## src/rtl/dcache_pkg.sv

```systemverilog
// Shared definitions for the direct-mapped write-through data cache.
// Provides the controller state encoding and the address field width helpers
// used to split a word address into tag / index / offset.
package dcache_pkg;

    localparam int ADDR_W = 16;
    localparam int DATA_W = 16;

    typedef enum logic [1:0] {
        S_IDLE  = 2'd0,
        S_FILL  = 2'd1,
        S_WRITE = 2'd2
    } state_e;

    function automatic int off_bits(input int words);
        return $clog2(words);
    endfunction

    function automatic int idx_bits(input int lines);
        return $clog2(lines);
    endfunction

    function automatic int tag_bits(input int lines, input int words);
        return ADDR_W - $clog2(lines) - $clog2(words);
    endfunction

endpackage

```

## src/rtl/dcache_line_ram.sv

```systemverilog
// Valid/tag/data storage for the data cache, one line per index.
// Combinational read of the indexed line (valid, tag, one word); synchronous
// single-word write, tag write that also sets valid, and a valid clear on rst_i.
// Ports: clk_i/rst_i; idx_i selects the line for both read and write;
//        rd_off_i/rd_*_o read port; wr_en_i/wr_off_i/wr_data_i word write;
//        tag_wr_i/tag_i commit tag + valid; inval_i clears the line's valid.
module dcache_line_ram
    import dcache_pkg::*;
#(
    parameter int LINES = 8,
    parameter int WORDS = 4
) (
    input  logic                            clk_i,
    input  logic                            rst_i,
    input  logic [idx_bits(LINES)-1:0]      idx_i,
    input  logic [off_bits(WORDS)-1:0]      rd_off_i,
    output logic                            rd_valid_o,
    output logic [tag_bits(LINES,WORDS)-1:0] rd_tag_o,
    output logic [DATA_W-1:0]               rd_data_o,
    input  logic                            wr_en_i,
    input  logic [off_bits(WORDS)-1:0]      wr_off_i,
    input  logic [DATA_W-1:0]               wr_data_i,
    input  logic                            tag_wr_i,
    input  logic [tag_bits(LINES,WORDS)-1:0] tag_i,
    input  logic                            inval_i
);

    localparam int TAG_W = tag_bits(LINES, WORDS);

    logic [LINES-1:0]  valid_q;
    logic [TAG_W-1:0]  tag_q  [LINES];
    logic [DATA_W-1:0] data_q [LINES][WORDS];

    // Only valid bits are reset; tag/data contents are don't-care while invalid.
    always_ff @(posedge clk_i) begin
        if (rst_i) begin
            valid_q <= '0;
        end else if (tag_wr_i) begin
            valid_q[idx_i] <= 1'b1;
        end else if (inval_i) begin
            valid_q[idx_i] <= 1'b0;
        end
    end

    always_ff @(posedge clk_i) begin
        if (wr_en_i) begin
            data_q[idx_i][wr_off_i] <= wr_data_i;
        end
        if (tag_wr_i) begin
            tag_q[idx_i] <= tag_i;
        end
    end

    assign rd_valid_o = valid_q[idx_i];
    assign rd_tag_o   = tag_q[idx_i];
    assign rd_data_o  = data_q[idx_i][rd_off_i];

endmodule

```

## src/rtl/dcache_ctrl.sv

```systemverilog
// Direct-mapped, write-through, no-write-allocate data cache controller.
// Read hits return data combinationally with hit_out=1; misses fill the whole
// line from main memory (WORDS acks) and hit on the following IDLE cycle;
// stores always write through and complete with hit_out=1 in the ack cycle.
// Ports: clk/rst; addr_in/wdata_in/MemRead_in/MemWrite_in from EX/MEM;
//        hit_out/rdata_out back to the pipeline; mem_* to main data memory.
module dcache_ctrl
    import dcache_pkg::*;
#(
    parameter int LINES = 8,
    parameter int WORDS = 4
) (
    input  logic              clk,
    input  logic              rst,
    input  logic [ADDR_W-1:0] addr_in,
    input  logic [DATA_W-1:0] wdata_in,
    input  logic              MemRead_in,
    input  logic              MemWrite_in,
    output logic              hit_out,
    output logic [DATA_W-1:0] rdata_out,
    output logic              mem_req,
    output logic              mem_we,
    output logic [ADDR_W-1:0] mem_addr,
    output logic [DATA_W-1:0] mem_wdata,
    input  logic [DATA_W-1:0] mem_rdata,
    input  logic              mem_ack
);

    localparam int OFF_W = off_bits(WORDS);
    localparam int IDX_W = idx_bits(LINES);
    localparam int TAG_W = tag_bits(LINES, WORDS);
    localparam logic [OFF_W-1:0] LAST_WORD = OFF_W'(WORDS - 1);

    state_e           state_q, state_d;
    logic [OFF_W-1:0] cnt_q, cnt_d;

    logic [OFF_W-1:0]  off_f;
    logic [IDX_W-1:0]  idx_f;
    logic [TAG_W-1:0]  tag_f;

    logic              rd_valid;
    logic [TAG_W-1:0]  rd_tag;
    logic [DATA_W-1:0] rd_data;
    logic              lu_hit;

    logic              wr_en;
    logic [OFF_W-1:0]  wr_off;
    logic [DATA_W-1:0] wr_data;
    logic              tag_wr;
    logic              inval;

    assign off_f = addr_in[OFF_W-1:0];
    assign idx_f = addr_in[OFF_W +: IDX_W];
    assign tag_f = addr_in[ADDR_W-1 -: TAG_W];

    dcache_line_ram #(
        .LINES (LINES),
        .WORDS (WORDS)
    ) u_line_ram (
        .clk_i      (clk),
        .rst_i      (rst),
        .idx_i      (idx_f),
        .rd_off_i   (off_f),
        .rd_valid_o (rd_valid),
        .rd_tag_o   (rd_tag),
        .rd_data_o  (rd_data),
        .wr_en_i    (wr_en),
        .wr_off_i   (wr_off),
        .wr_data_i  (wr_data),
        .tag_wr_i   (tag_wr),
        .tag_i      (tag_f),
        .inval_i    (inval)
    );

    assign lu_hit = rd_valid && (rd_tag == tag_f);

    always_comb begin
        state_d   = state_q;
        cnt_d     = cnt_q;
        hit_out   = 1'b0;
        rdata_out = '0;
        mem_req   = 1'b0;
        mem_we    = 1'b0;
        mem_addr  = '0;
        mem_wdata = '0;
        wr_en     = 1'b0;
        wr_off    = off_f;
        wr_data   = wdata_in;
        tag_wr    = 1'b0;
        inval     = 1'b0;

        case (state_q)
            S_IDLE: begin
                if (MemWrite_in) begin
                    state_d = S_WRITE;
                end else if (MemRead_in) begin
                    if (lu_hit) begin
                        hit_out   = 1'b1;
                        rdata_out = rd_data;
                    end else begin
                        // Drop the old line now so a refill in progress can
                        // never be mistaken for valid data under the old tag.
                        inval   = 1'b1;
                        cnt_d   = '0;
                        state_d = S_FILL;
                    end
                end else begin
                    hit_out = 1'b1;
                end
            end

            S_FILL: begin
                mem_req  = 1'b1;
                mem_addr = {tag_f, idx_f, cnt_q};
                if (mem_ack) begin
                    wr_en   = 1'b1;
                    wr_off  = cnt_q;
                    wr_data = mem_rdata;
                    cnt_d   = cnt_q + 1'b1;
                    if (cnt_q == LAST_WORD) begin
                        tag_wr  = 1'b1;
                        state_d = S_IDLE;
                    end
                end
            end

            S_WRITE: begin
                mem_req   = 1'b1;
                mem_we    = 1'b1;
                mem_addr  = addr_in;
                mem_wdata = wdata_in;
                if (mem_ack) begin
                    hit_out = 1'b1;
                    // No allocate: only refresh a line that already holds it.
                    wr_en   = lu_hit;
                    state_d = S_IDLE;
                end
            end

            default: begin
                state_d = S_IDLE;
            end
        endcase
    end

    always_ff @(posedge clk) begin
        if (rst) begin
            state_q <= S_IDLE;
            cnt_q   <= '0;
        end else begin
            state_q <= state_d;
            cnt_q   <= cnt_d;
        end
    end

endmodule

```

## config.mk

```make
export PLATFORM = asap7
export DESIGN_NAME = dcache_ctrl
export DESIGN_NICKNAME = d
export VERILOG_FILES = /design/src/rtl/dcache_pkg.sv /design/src/rtl/dcache_line_ram.sv /design/src/rtl/dcache_ctrl.sv
export SDC_FILE = /design/constraint.sdc
export NUM_CORES = 1
export LEC_CHECK = 0
export BUFFER_PORTS_ARGS = -buffer_cell BUFx2_ASAP7_75t_R
export CORE_AREA = 1.5 1.5 31.9 32.1
export CORNER = WC
export CTS_CLUSTER_DIAMETER = 25
export DETAILED_ROUTE_END_ITERATION = 10
export DIE_AREA = 0 0 33.4 33.6
export GPL_TIMING_DRIVEN = 0
export PLACE_DENSITY = 0.81
export SETUP_SLACK_MARGIN = 50.0
export SYNTH_ARGS = -nofsm -noshare
export SYNTH_HDL_FRONTEND = slang
export SYNTH_SLANG_ARGS = --single-unit
export TNS_END_PERCENT = 10
```

## constraint.sdc

```tcl
# times in ps, capacitances in fF
create_clock -name clk -period 1050 [get_ports clk]
set_input_delay 210 -clock clk [delete_from_list [all_inputs] [get_ports clk]]
set_output_delay 210 -clock clk [all_outputs]
set_load 1 [all_outputs]
```

-- Word level (Yosys, flattened, before mapping)
Memories as Yosys holds them, arrays and structs flattened.
Index checks and enable logic that the tools add are counted.
W data, S select, Z words.
- register bits: 12
- memory bits (writable): 600
- input bits: 53
- output and inout port bits: 51
- word-level logic and storage cells: 90
- memories: 2
- memories (name ; words ; width ; rd ports ; clocked after memory_dff ; wr ports ; line ; text):
    u_line_ram.data_q ; 8 ; 64 ; 1 ; 0 ; 1 ; dcache_line_ram.sv:32 ; logic [DATA_W-1:0] data_q [LINES][WORDS];
    u_line_ram.tag_q ; 8 ; 11 ; 1 ; 0 ; 1 ; dcache_line_ram.sv:31 ; logic [TAG_W-1:0] tag_q [LINES];
- add/subtract/negate cells: 1
- $lt $le $gt $ge: 5
- eq/ne operators: 12
- multiplexer cells: 53
- bitwise operators: 5
- reduce and logical (&&, ||, !) cells: 9
- operator list (operator ; count):
    $mux W16 ; 10
    $mux W64 ; 1
    $bmux W16 S2 ; 1
    $demux W16 S2 ; 1
    $pmux W16 S2 ; 1
    $mux W2 ; 12
    $mux W1 ; 19
    $mux W8 ; 2
    $ne A2 B2 Y1 const B ; 6
    $eq A11 B11 Y1 ; 1
    $reduce_and A5 Y1 ; 2
    $and A8 B8 Y8 ; 1
    $not A8 Y8 ; 1
    $or A8 B8 Y8 ; 1
    $ge A3 B3 Y1 const B ; 2
    $ne A3 B3 Y1 const B ; 2
    $not A2 Y3 ; 2
    $pmux W2 S3 ; 1
    $eq A2 B2 Y1 const B ; 2
    $lt A3 B4 Y1 const B ; 1
    $pmux W1 S2 ; 2
    $pmux W2 S2 ; 1
    $reduce_bool A2 Y1 ; 2
    $bmux W1 S3 ; 1
    other kinds (8) ; 10

-- Logic depth before layout (Yosys ltp)
Gate-level depths: netlist of the first run.
- depth after elaboration: 9
- depth in mapped cells: 13
- gate-level depth less buffers: 8

-- Cells and area by module
Synthesis of the first run repeated with hierarchy kept, for this count alone.
- cell total of the unflattened synthesis: 3029
- area total of the unflattened synthesis: 405.601 um2
- by module, submodules not included (module ; instances ; cells each ; area each (um2) ; seq. area each (um2)):
    dcache_line_ram ; 1 ; 2858 ; 388.047 ; 177.293
    dcache_ctrl ; 1 ; 171 ; 17.554 ; 1.166

-- Worst setup path before layout of the first run
OpenSTA, ideal clock, no wires.
- path kind: input -> output
- start point: in addr_in[4]
- end point: out rdata_out[10]
- arrival: 674.3 ps
- data required time: 840.0 ps
- setup slack: 165.7 ps
- cell stages on the path: 11
- path buffers: 3
- cell sequence: INVx1 -> BUFx3 -> AND3x1 -> BUFx2 -> AO32x1 -> OA21x2 -> OR2x2 -> AND5x1 -> AND5x1 -> BUFx2 -> OA21x2
- longest elaborated chain between the ends: 8
- elaborated cells on any way between the ends: 13
- those cells by class: 1 x eq/ne; 9 x mux; 1 x reduce/logical; 2 x memory
- RTL lines (item ; line ; text):
    start: declaration ; dcache_ctrl.sv:15 ; input logic [ADDR_W-1:0] addr_in,
    $mem_v2 Z8 W64 ; -- ;
    $bmux W16 S2 ; dcache_line_ram.sv:56 ; assign rd_data_o = data_q[idx_i][rd_off_i];
    $mux W16 (not written as such) (2 in a row) ; dcache_line_ram.sv:56 ;
    $mux W16 * ; dcache_ctrl.sv:97 ; if (lu_hit) begin
    $mux W16 * ; dcache_ctrl.sv:96 ; end else if (MemRead_in) begin
    $mux W16 * ; dcache_ctrl.sv:94 ; if (MemWrite_in) begin
    $mux W16 * ; dcache_ctrl.sv:92 ; case (state_q)
    end: declaration ; dcache_ctrl.sv:20 ; output logic [DATA_W-1:0] rdata_out,
Every way passes the cells marked *; elsewhere a longest branch is shown, timed or not. The select of a mux whose other input is x is not followed.

-- Final worst setup path of the first run
- start point: in addr_in[3]
- end point: out rdata_out[3]
The elaborated chain is that of the path after synthesis.

==> results of run 1 <==
[per-layer routing]
layer  vias up  routed length, um
M1       13330                  -
M2       21650               4917
M3        5522               7844
M4        1259               4085
M5         246               1366
M6          12                299
M7           -                 13
[synth_stat cells, drive strengths merged (14+ instances only)]
cell	n	area, um2
AND2	127	11.11
AND3	96	8.398
AO21	182	15.92
AO211	321	74.88
AO221	204	29.74
AO32	78	9.098
AOI21	36	4.199
AOI211	17	2.974
AOI22	36	5.249
AOI221	20	4.082
BUF	405	34.13
DFFHQN	612	178.5
INV	559	24.51
NAND2	90	7.873
NOR2	94	8.281
OA21	544	55.52
OA211	95	11.08
OA22	19	2.770
OA222	15	2.624
OA33	16	2.333
OR2	15	1.312
OR3	28	2.449
OR4	14	1.429
[final timing paths]
| path | endpoint | start | slack (ps) |
|---|---|---|---|
| worst max register to register | u_line_ram.data_q[0][27] | state_q[1] | 305 |
| worst min-delay path | u_line_ram.valid_q[1] | u_line_ram.valid_q[1] | 90 |
| worst min register to register | u_line_ram.valid_q[1] | u_line_ram.valid_q[1] | 90 |
| worst max-delay path | rdata_out[3] | addr_in[3] | 13 |
[report_power, final]
part           switching [mW]  total, mW  internal (mW)
Sequential             0.0219      0.639          0.616
Combinational           0.133      0.257          0.119
Clock                   0.204      0.431          0.227
[state kept, by name, indices dropped and copies added (netlist names)]
register and count:
u_line_ram.data_q 512, u_line_ram.valid_q 8, state_q 2, cnt_q 2
u_line_ram.tag_q 88
[logic make-up (layout without fill, tap and decap cells)]
family | count (synthesis) | after routing | share of synthesized area
buf+inv | 964 | 1130 | 0.1163
compound gates | 1605 | 1605 | 0.4432
simple gates | 479 | 479 | 0.08511
flops | 612 | 612 | 0.3541
xor+xnor | 4 | 4 | 0.001273
[worst reg2reg max path: cells and delay by family, from the launching register on]
kind	cells	stage delay, ps
buffers and inverters	5	274
flip-flops	1	91
AO/OA/AOI/OAI	4	206
AND/OR/NAND/NOR	3	147
[cell type report]
class | count | area, um2 | area share
Clock buffer | 58 | 14.42 | 0.02689
Sequential cell | 612 | 178.5 | 0.3328
Tap cell | 281 | 8.194 | 0.01528
Clock inverter | 9 | 1.283 | 0.002393
Inverter | 559 | 24.51 | 0.04570
Buffer | 405 | 34.86 | 0.06501
Multi-Input combinational cell | 2088 | 267.3 | 0.4985
Timing Repair Buffer | 99 | 7.217 | 0.01346
[what timing repair did]
action | CTS | global route
setup endpoints to repair | 16 | 16
setup buffers | 0 | 0
pin swaps | 1 | 1
cloned | 0 | 0
gates resized for setup | 30 | 13
[metrics by stage]
stage	utilization	instance area (um2)	setup TNS (ps)	cells
global route	0.5843	536.3	0	4111
CTS	0.5840	536.0	0	4111
floorplan	-	504.0	0	3664
finish	0.5843	536.3	0	4111
detailed placement	0.5660	519.4	-669.3	4044
global placement	0.5660	519.4	-660.9	4044
==> metrics.txt, run 1 <==
Final Skew 18.20 ps; Top Usage Layer GRT M2; clock tree from TritonCTS done; antenna-violating nets left 0; CP top delay family buffers and inverters; grt M4 use 0.1323; Worst Path Required 840 ps; Yosys cell types 42; grt total ovfl 0; Synth Flop Type DFFHQNx1; WHS 90.28 ps; gr usage total 0.1876; Stages on worst setup path 12; die span in x 33.40 um; pin count of the biggest net entering global routing 23; Slowest cell on crit path BUFx3; synth warn 1; crit-path cells BUFx2 > BUFx3 > BUFx4f > BUFx4f > NOR2x2 > BUFx4f > BUFx3 > AOI221x1 > NAND2x1 > AO21x1 > AND3x1 > BUFx2; DR vias/cell 10.22; Std-Cell Rows 112; setup slack after placement -79.62 ps; die area 0.001122 mm2; first-pass GRT wire length 24340 um; f_max 964.1 MHz; synthesized area per cell 0.1376 um2; fillers 4353; DIE HEIGHT 33.60 um; aggregate routed wire length 18530 um; M2 global-route usage 0.3739; Worst VDD drop 0.001230 V; flops & latches, synth 612; synthesized instance count 3664; commonest non-fill, non-tap cells in the layout DFFHQNx1, INVx1, OA21x2; drc violations 0; RSZ-0062 raised after global routing yes; vias in the first global route 34.13k; most used cell, CP BUFx4f; core area 917.7 um2; fin worst setup slack 12.80 ps; Total Power 1.327 mW; WHS Path Cells 1; via count 42.02k; CTS sink cnt 612; Crit path arrival time 827 ps; worst hold path class flip-flop to flip-flop; final hold vios 0; worst slew pin tran 207.3 ps; Clock Latency Late Sink 143 ps; Ant. Diodes 0; Worst R2R Path Depth 12; Root Driver BUFx8; area delta synth->final 6.399%; cts bufs inserted 37; post-DP HPWL 13420 um; Min Clock Period, post-route 1037 ps; Routability Congestion 0.8518; CTS max path bufs 3; count of final setup violators 0; Bufs and invs on worst path 7; drt first pass iters 6; max cap viols 0; Period Utilization, post-route 0.9878; Crit Path Max Fanout 10; status finished, final reports clean; commonest non-fill, non-tap cell in the layout DFFHQNx1; Synth Net Count 3717; crit-path max cell delay 67 ps; grt M3 use 0.3446; FFs w/ async S/R, synth 0; # hold bufs at CTS 0; Static Leakage 6924 nW; share of layout cells above drive strength 1 0.4548; Setup Crit Path Kind input pin to output pin; I/O Buffers 99; I/O pins 104; CTS H-tree lvls 2; sequential cell area fraction in the yosys report 0.3541; slew margin rel. 0.3521; CP endpoint kind output pin; Max Slew Vio Count 0; nets@finish 3855; DRT iter0 DRCs 1697; power per cell area 2475 mW/mm2; drt wl/cell 4.507 um; clock slew at reported path FFs 23 ps; Starting Density 0.5492; CP startpoint kind input pin; Post-Syn Area 504.0 um2
Power figures use the tool's default switching activity.
==> run 2: changes to the inputs <==
- clock period: 1050 -> 1280 ps (I/O delays scaled with it)
==> metrics.txt, run 2 (synthesis results as in run 1) <==
I/O Buffers 99; Worst VDD drop 0.001006 V; final core utilization 0.5831; Worst Path Required 1024 ps; core area 917.7 um2; area delta synth->final 6.176%; antenna-violating nets left 0; die span in x 33.40 um; max cap viols 0; CTS max path bufs 3; Top Registers u_line_ram.data_q: 512 flops, u_line_ram.tag_q: 88 flops, u_line_ram.valid_q: 8 flops; Largest register FFs 512; commonest non-fill, non-tap cells in the layout DFFHQNx1, INVx1, OA21x2; drt wl/cell 4.505 um; final hold vios 0; clock tree from TritonCTS done; Min Clock Period, post-route 1258 ps; Total Power 1.089 mW; clock slew at reported path FFs 24 ps; worst slew pin tran 207.6 ps; sequential share of power 0.482; CTS H-tree lvls 2; CTS sink cnt 612; commonest non-fill, non-tap cell in the layout DFFHQNx1; slew margin rel. 0.3511; drc violations 0; count of final setup violators 0; Std-Cell Rows 112; worst hold path class flip-flop to flip-flop; Routability Congestion 0.8518; die area 0.001122 mm2; switching power total 293.7 uW; Final TNS setup 0 ps; Clock Latency Late Sink 142 ps; pin count of the biggest net entering global routing 23; Ant. Diodes 0; internal cell power 788.8 uW; post-DP HPWL 13420 um; vias in the first global route 34.07k; Period Utilization, post-route 0.9828; Static Leakage 6893 nW; Starting Density 0.5492; Crit path arrival time 1002 ps; post-CTS setup buffers 0; Setup Crit Path Kind input pin to output pin; Crit Path Max Fanout 10; I/O pins 104; RSZ-0062 raised after global routing no; f_max 794.9 MHz; share of layout cells above drive strength 1 0.4538; DRT iter0 DRCs 1746; grt total ovfl 0; switching share of power 0.2696; Final Skew 17.82 ps; DIE HEIGHT 33.60 um; gr usage total 0.1875; status finished, final reports clean; CP endpoint kind output pin; Biggest register u_line_ram.data_q; CP startpoint kind input pin; Logic pwr share 0.194; aggregate routed wire length 18520 um; nets@finish 3855; power per cell area 2036 mW/mm2; Root Driver BUFx8; Max Slew Vio Count 0; via count 42.13k; first-pass GRT wire length 24320 um; DR vias/cell 10.25; clock power share 0.325; cts bufs inserted 37; drt first pass iters 6
## run 2: cell count changes in the layout (fill, tap and decap cells not counted)
cell and change:
AND5x2 -1, BUFx3 -14, NAND2x2 -2, NOR2x2 -1, NAND2x1 +2, BUFx6f -1, BUFx4f -10, AND2x4 -1
AND5x1 +1, BUFx2 +25, AND2x2 +1, NOR2x1 +1
## run 2: power by group through the flow
stage	registers, mW	logic, mW	clock network [mW]
6_report	0.525	0.211	0.354
5_1_grt	0.525	0.211	0.361
4_1_cts	0.524	0.202	0.348
3_5_place_dp	0.539	0.201	0
3_3_place_gp	0.539	0.199	0
2_1_floorplan	0.533	0.158	0
## run 2: critical path, cell delays in order
cell,delay [ps]
BUFx2,31
BUFx3,46
BUFx2,66
BUFx2,78
NOR2x1,93
BUFx3,89
BUFx2,89
AOI221x1,69
NAND2x1,51
AO21x1,39
AND3x1,44
BUFx2,34
## run 2: worst paths after layout
check	start	endpoint	slack, ps	cells past startpoint
worst max-delay path	addr_in[3]	rdata_out[3]	22	12
worst min-delay path	u_line_ram.valid_q[1]	u_line_ram.valid_q[1]	90	1
worst max register to register	state_q[1]	u_line_ram.data_q[0][27]	541	12
worst min register to register	u_line_ram.valid_q[1]	u_line_ram.valid_q[1]	90	1
## run 2: cell type report
| cell class | instances | area [um2] |
|---|---|---|
| Multi-Input combinational cell | 2088 | 266.9 |
| Clock inverter | 9 | 1.283 |
| Timing Repair Buffer | 99 | 7.217 |
| Buffer | 405 | 34.15 |
| Tap cell | 281 | 8.194 |
| Sequential cell | 612 | 178.5 |
| Fill cell | 4364 | 382.6 |
| Clock buffer | 58 | 14.42 |
| Inverter | 559 | 24.51 |
## run 2: repair_timing
item,CTS,global route
hold buffers,0,0
gates resized for setup,0,1
endpoints found under the setup margin,0,3
## run 2: routing by layer
metal  global-route usage  wire, um
M2                 0.3753      4907
M3                 0.3442      7835
M4                 0.1314      4130
M5                0.07538      1369
M6               0.003612       264
M7              0.0009470        13
## run 2: metrics by stage
step / instance area (um2) / hold slack, ps / setup WS (ps) / instances
after floorplan: 504.0 / 83.97 / 303.7 / 3664
after global placement: 519.4 / 87.94 / 62.54 / 4044
after detailed placement: 519.4 / 87.21 / 58.38 / 4044
after CTS: 535.1 / 89.73 / 58.86 / 4111
after global routing: 535.1 / 93.49 / 53.47 / 4111
final: 535.1 / 90.45 / 22.00 / 4111
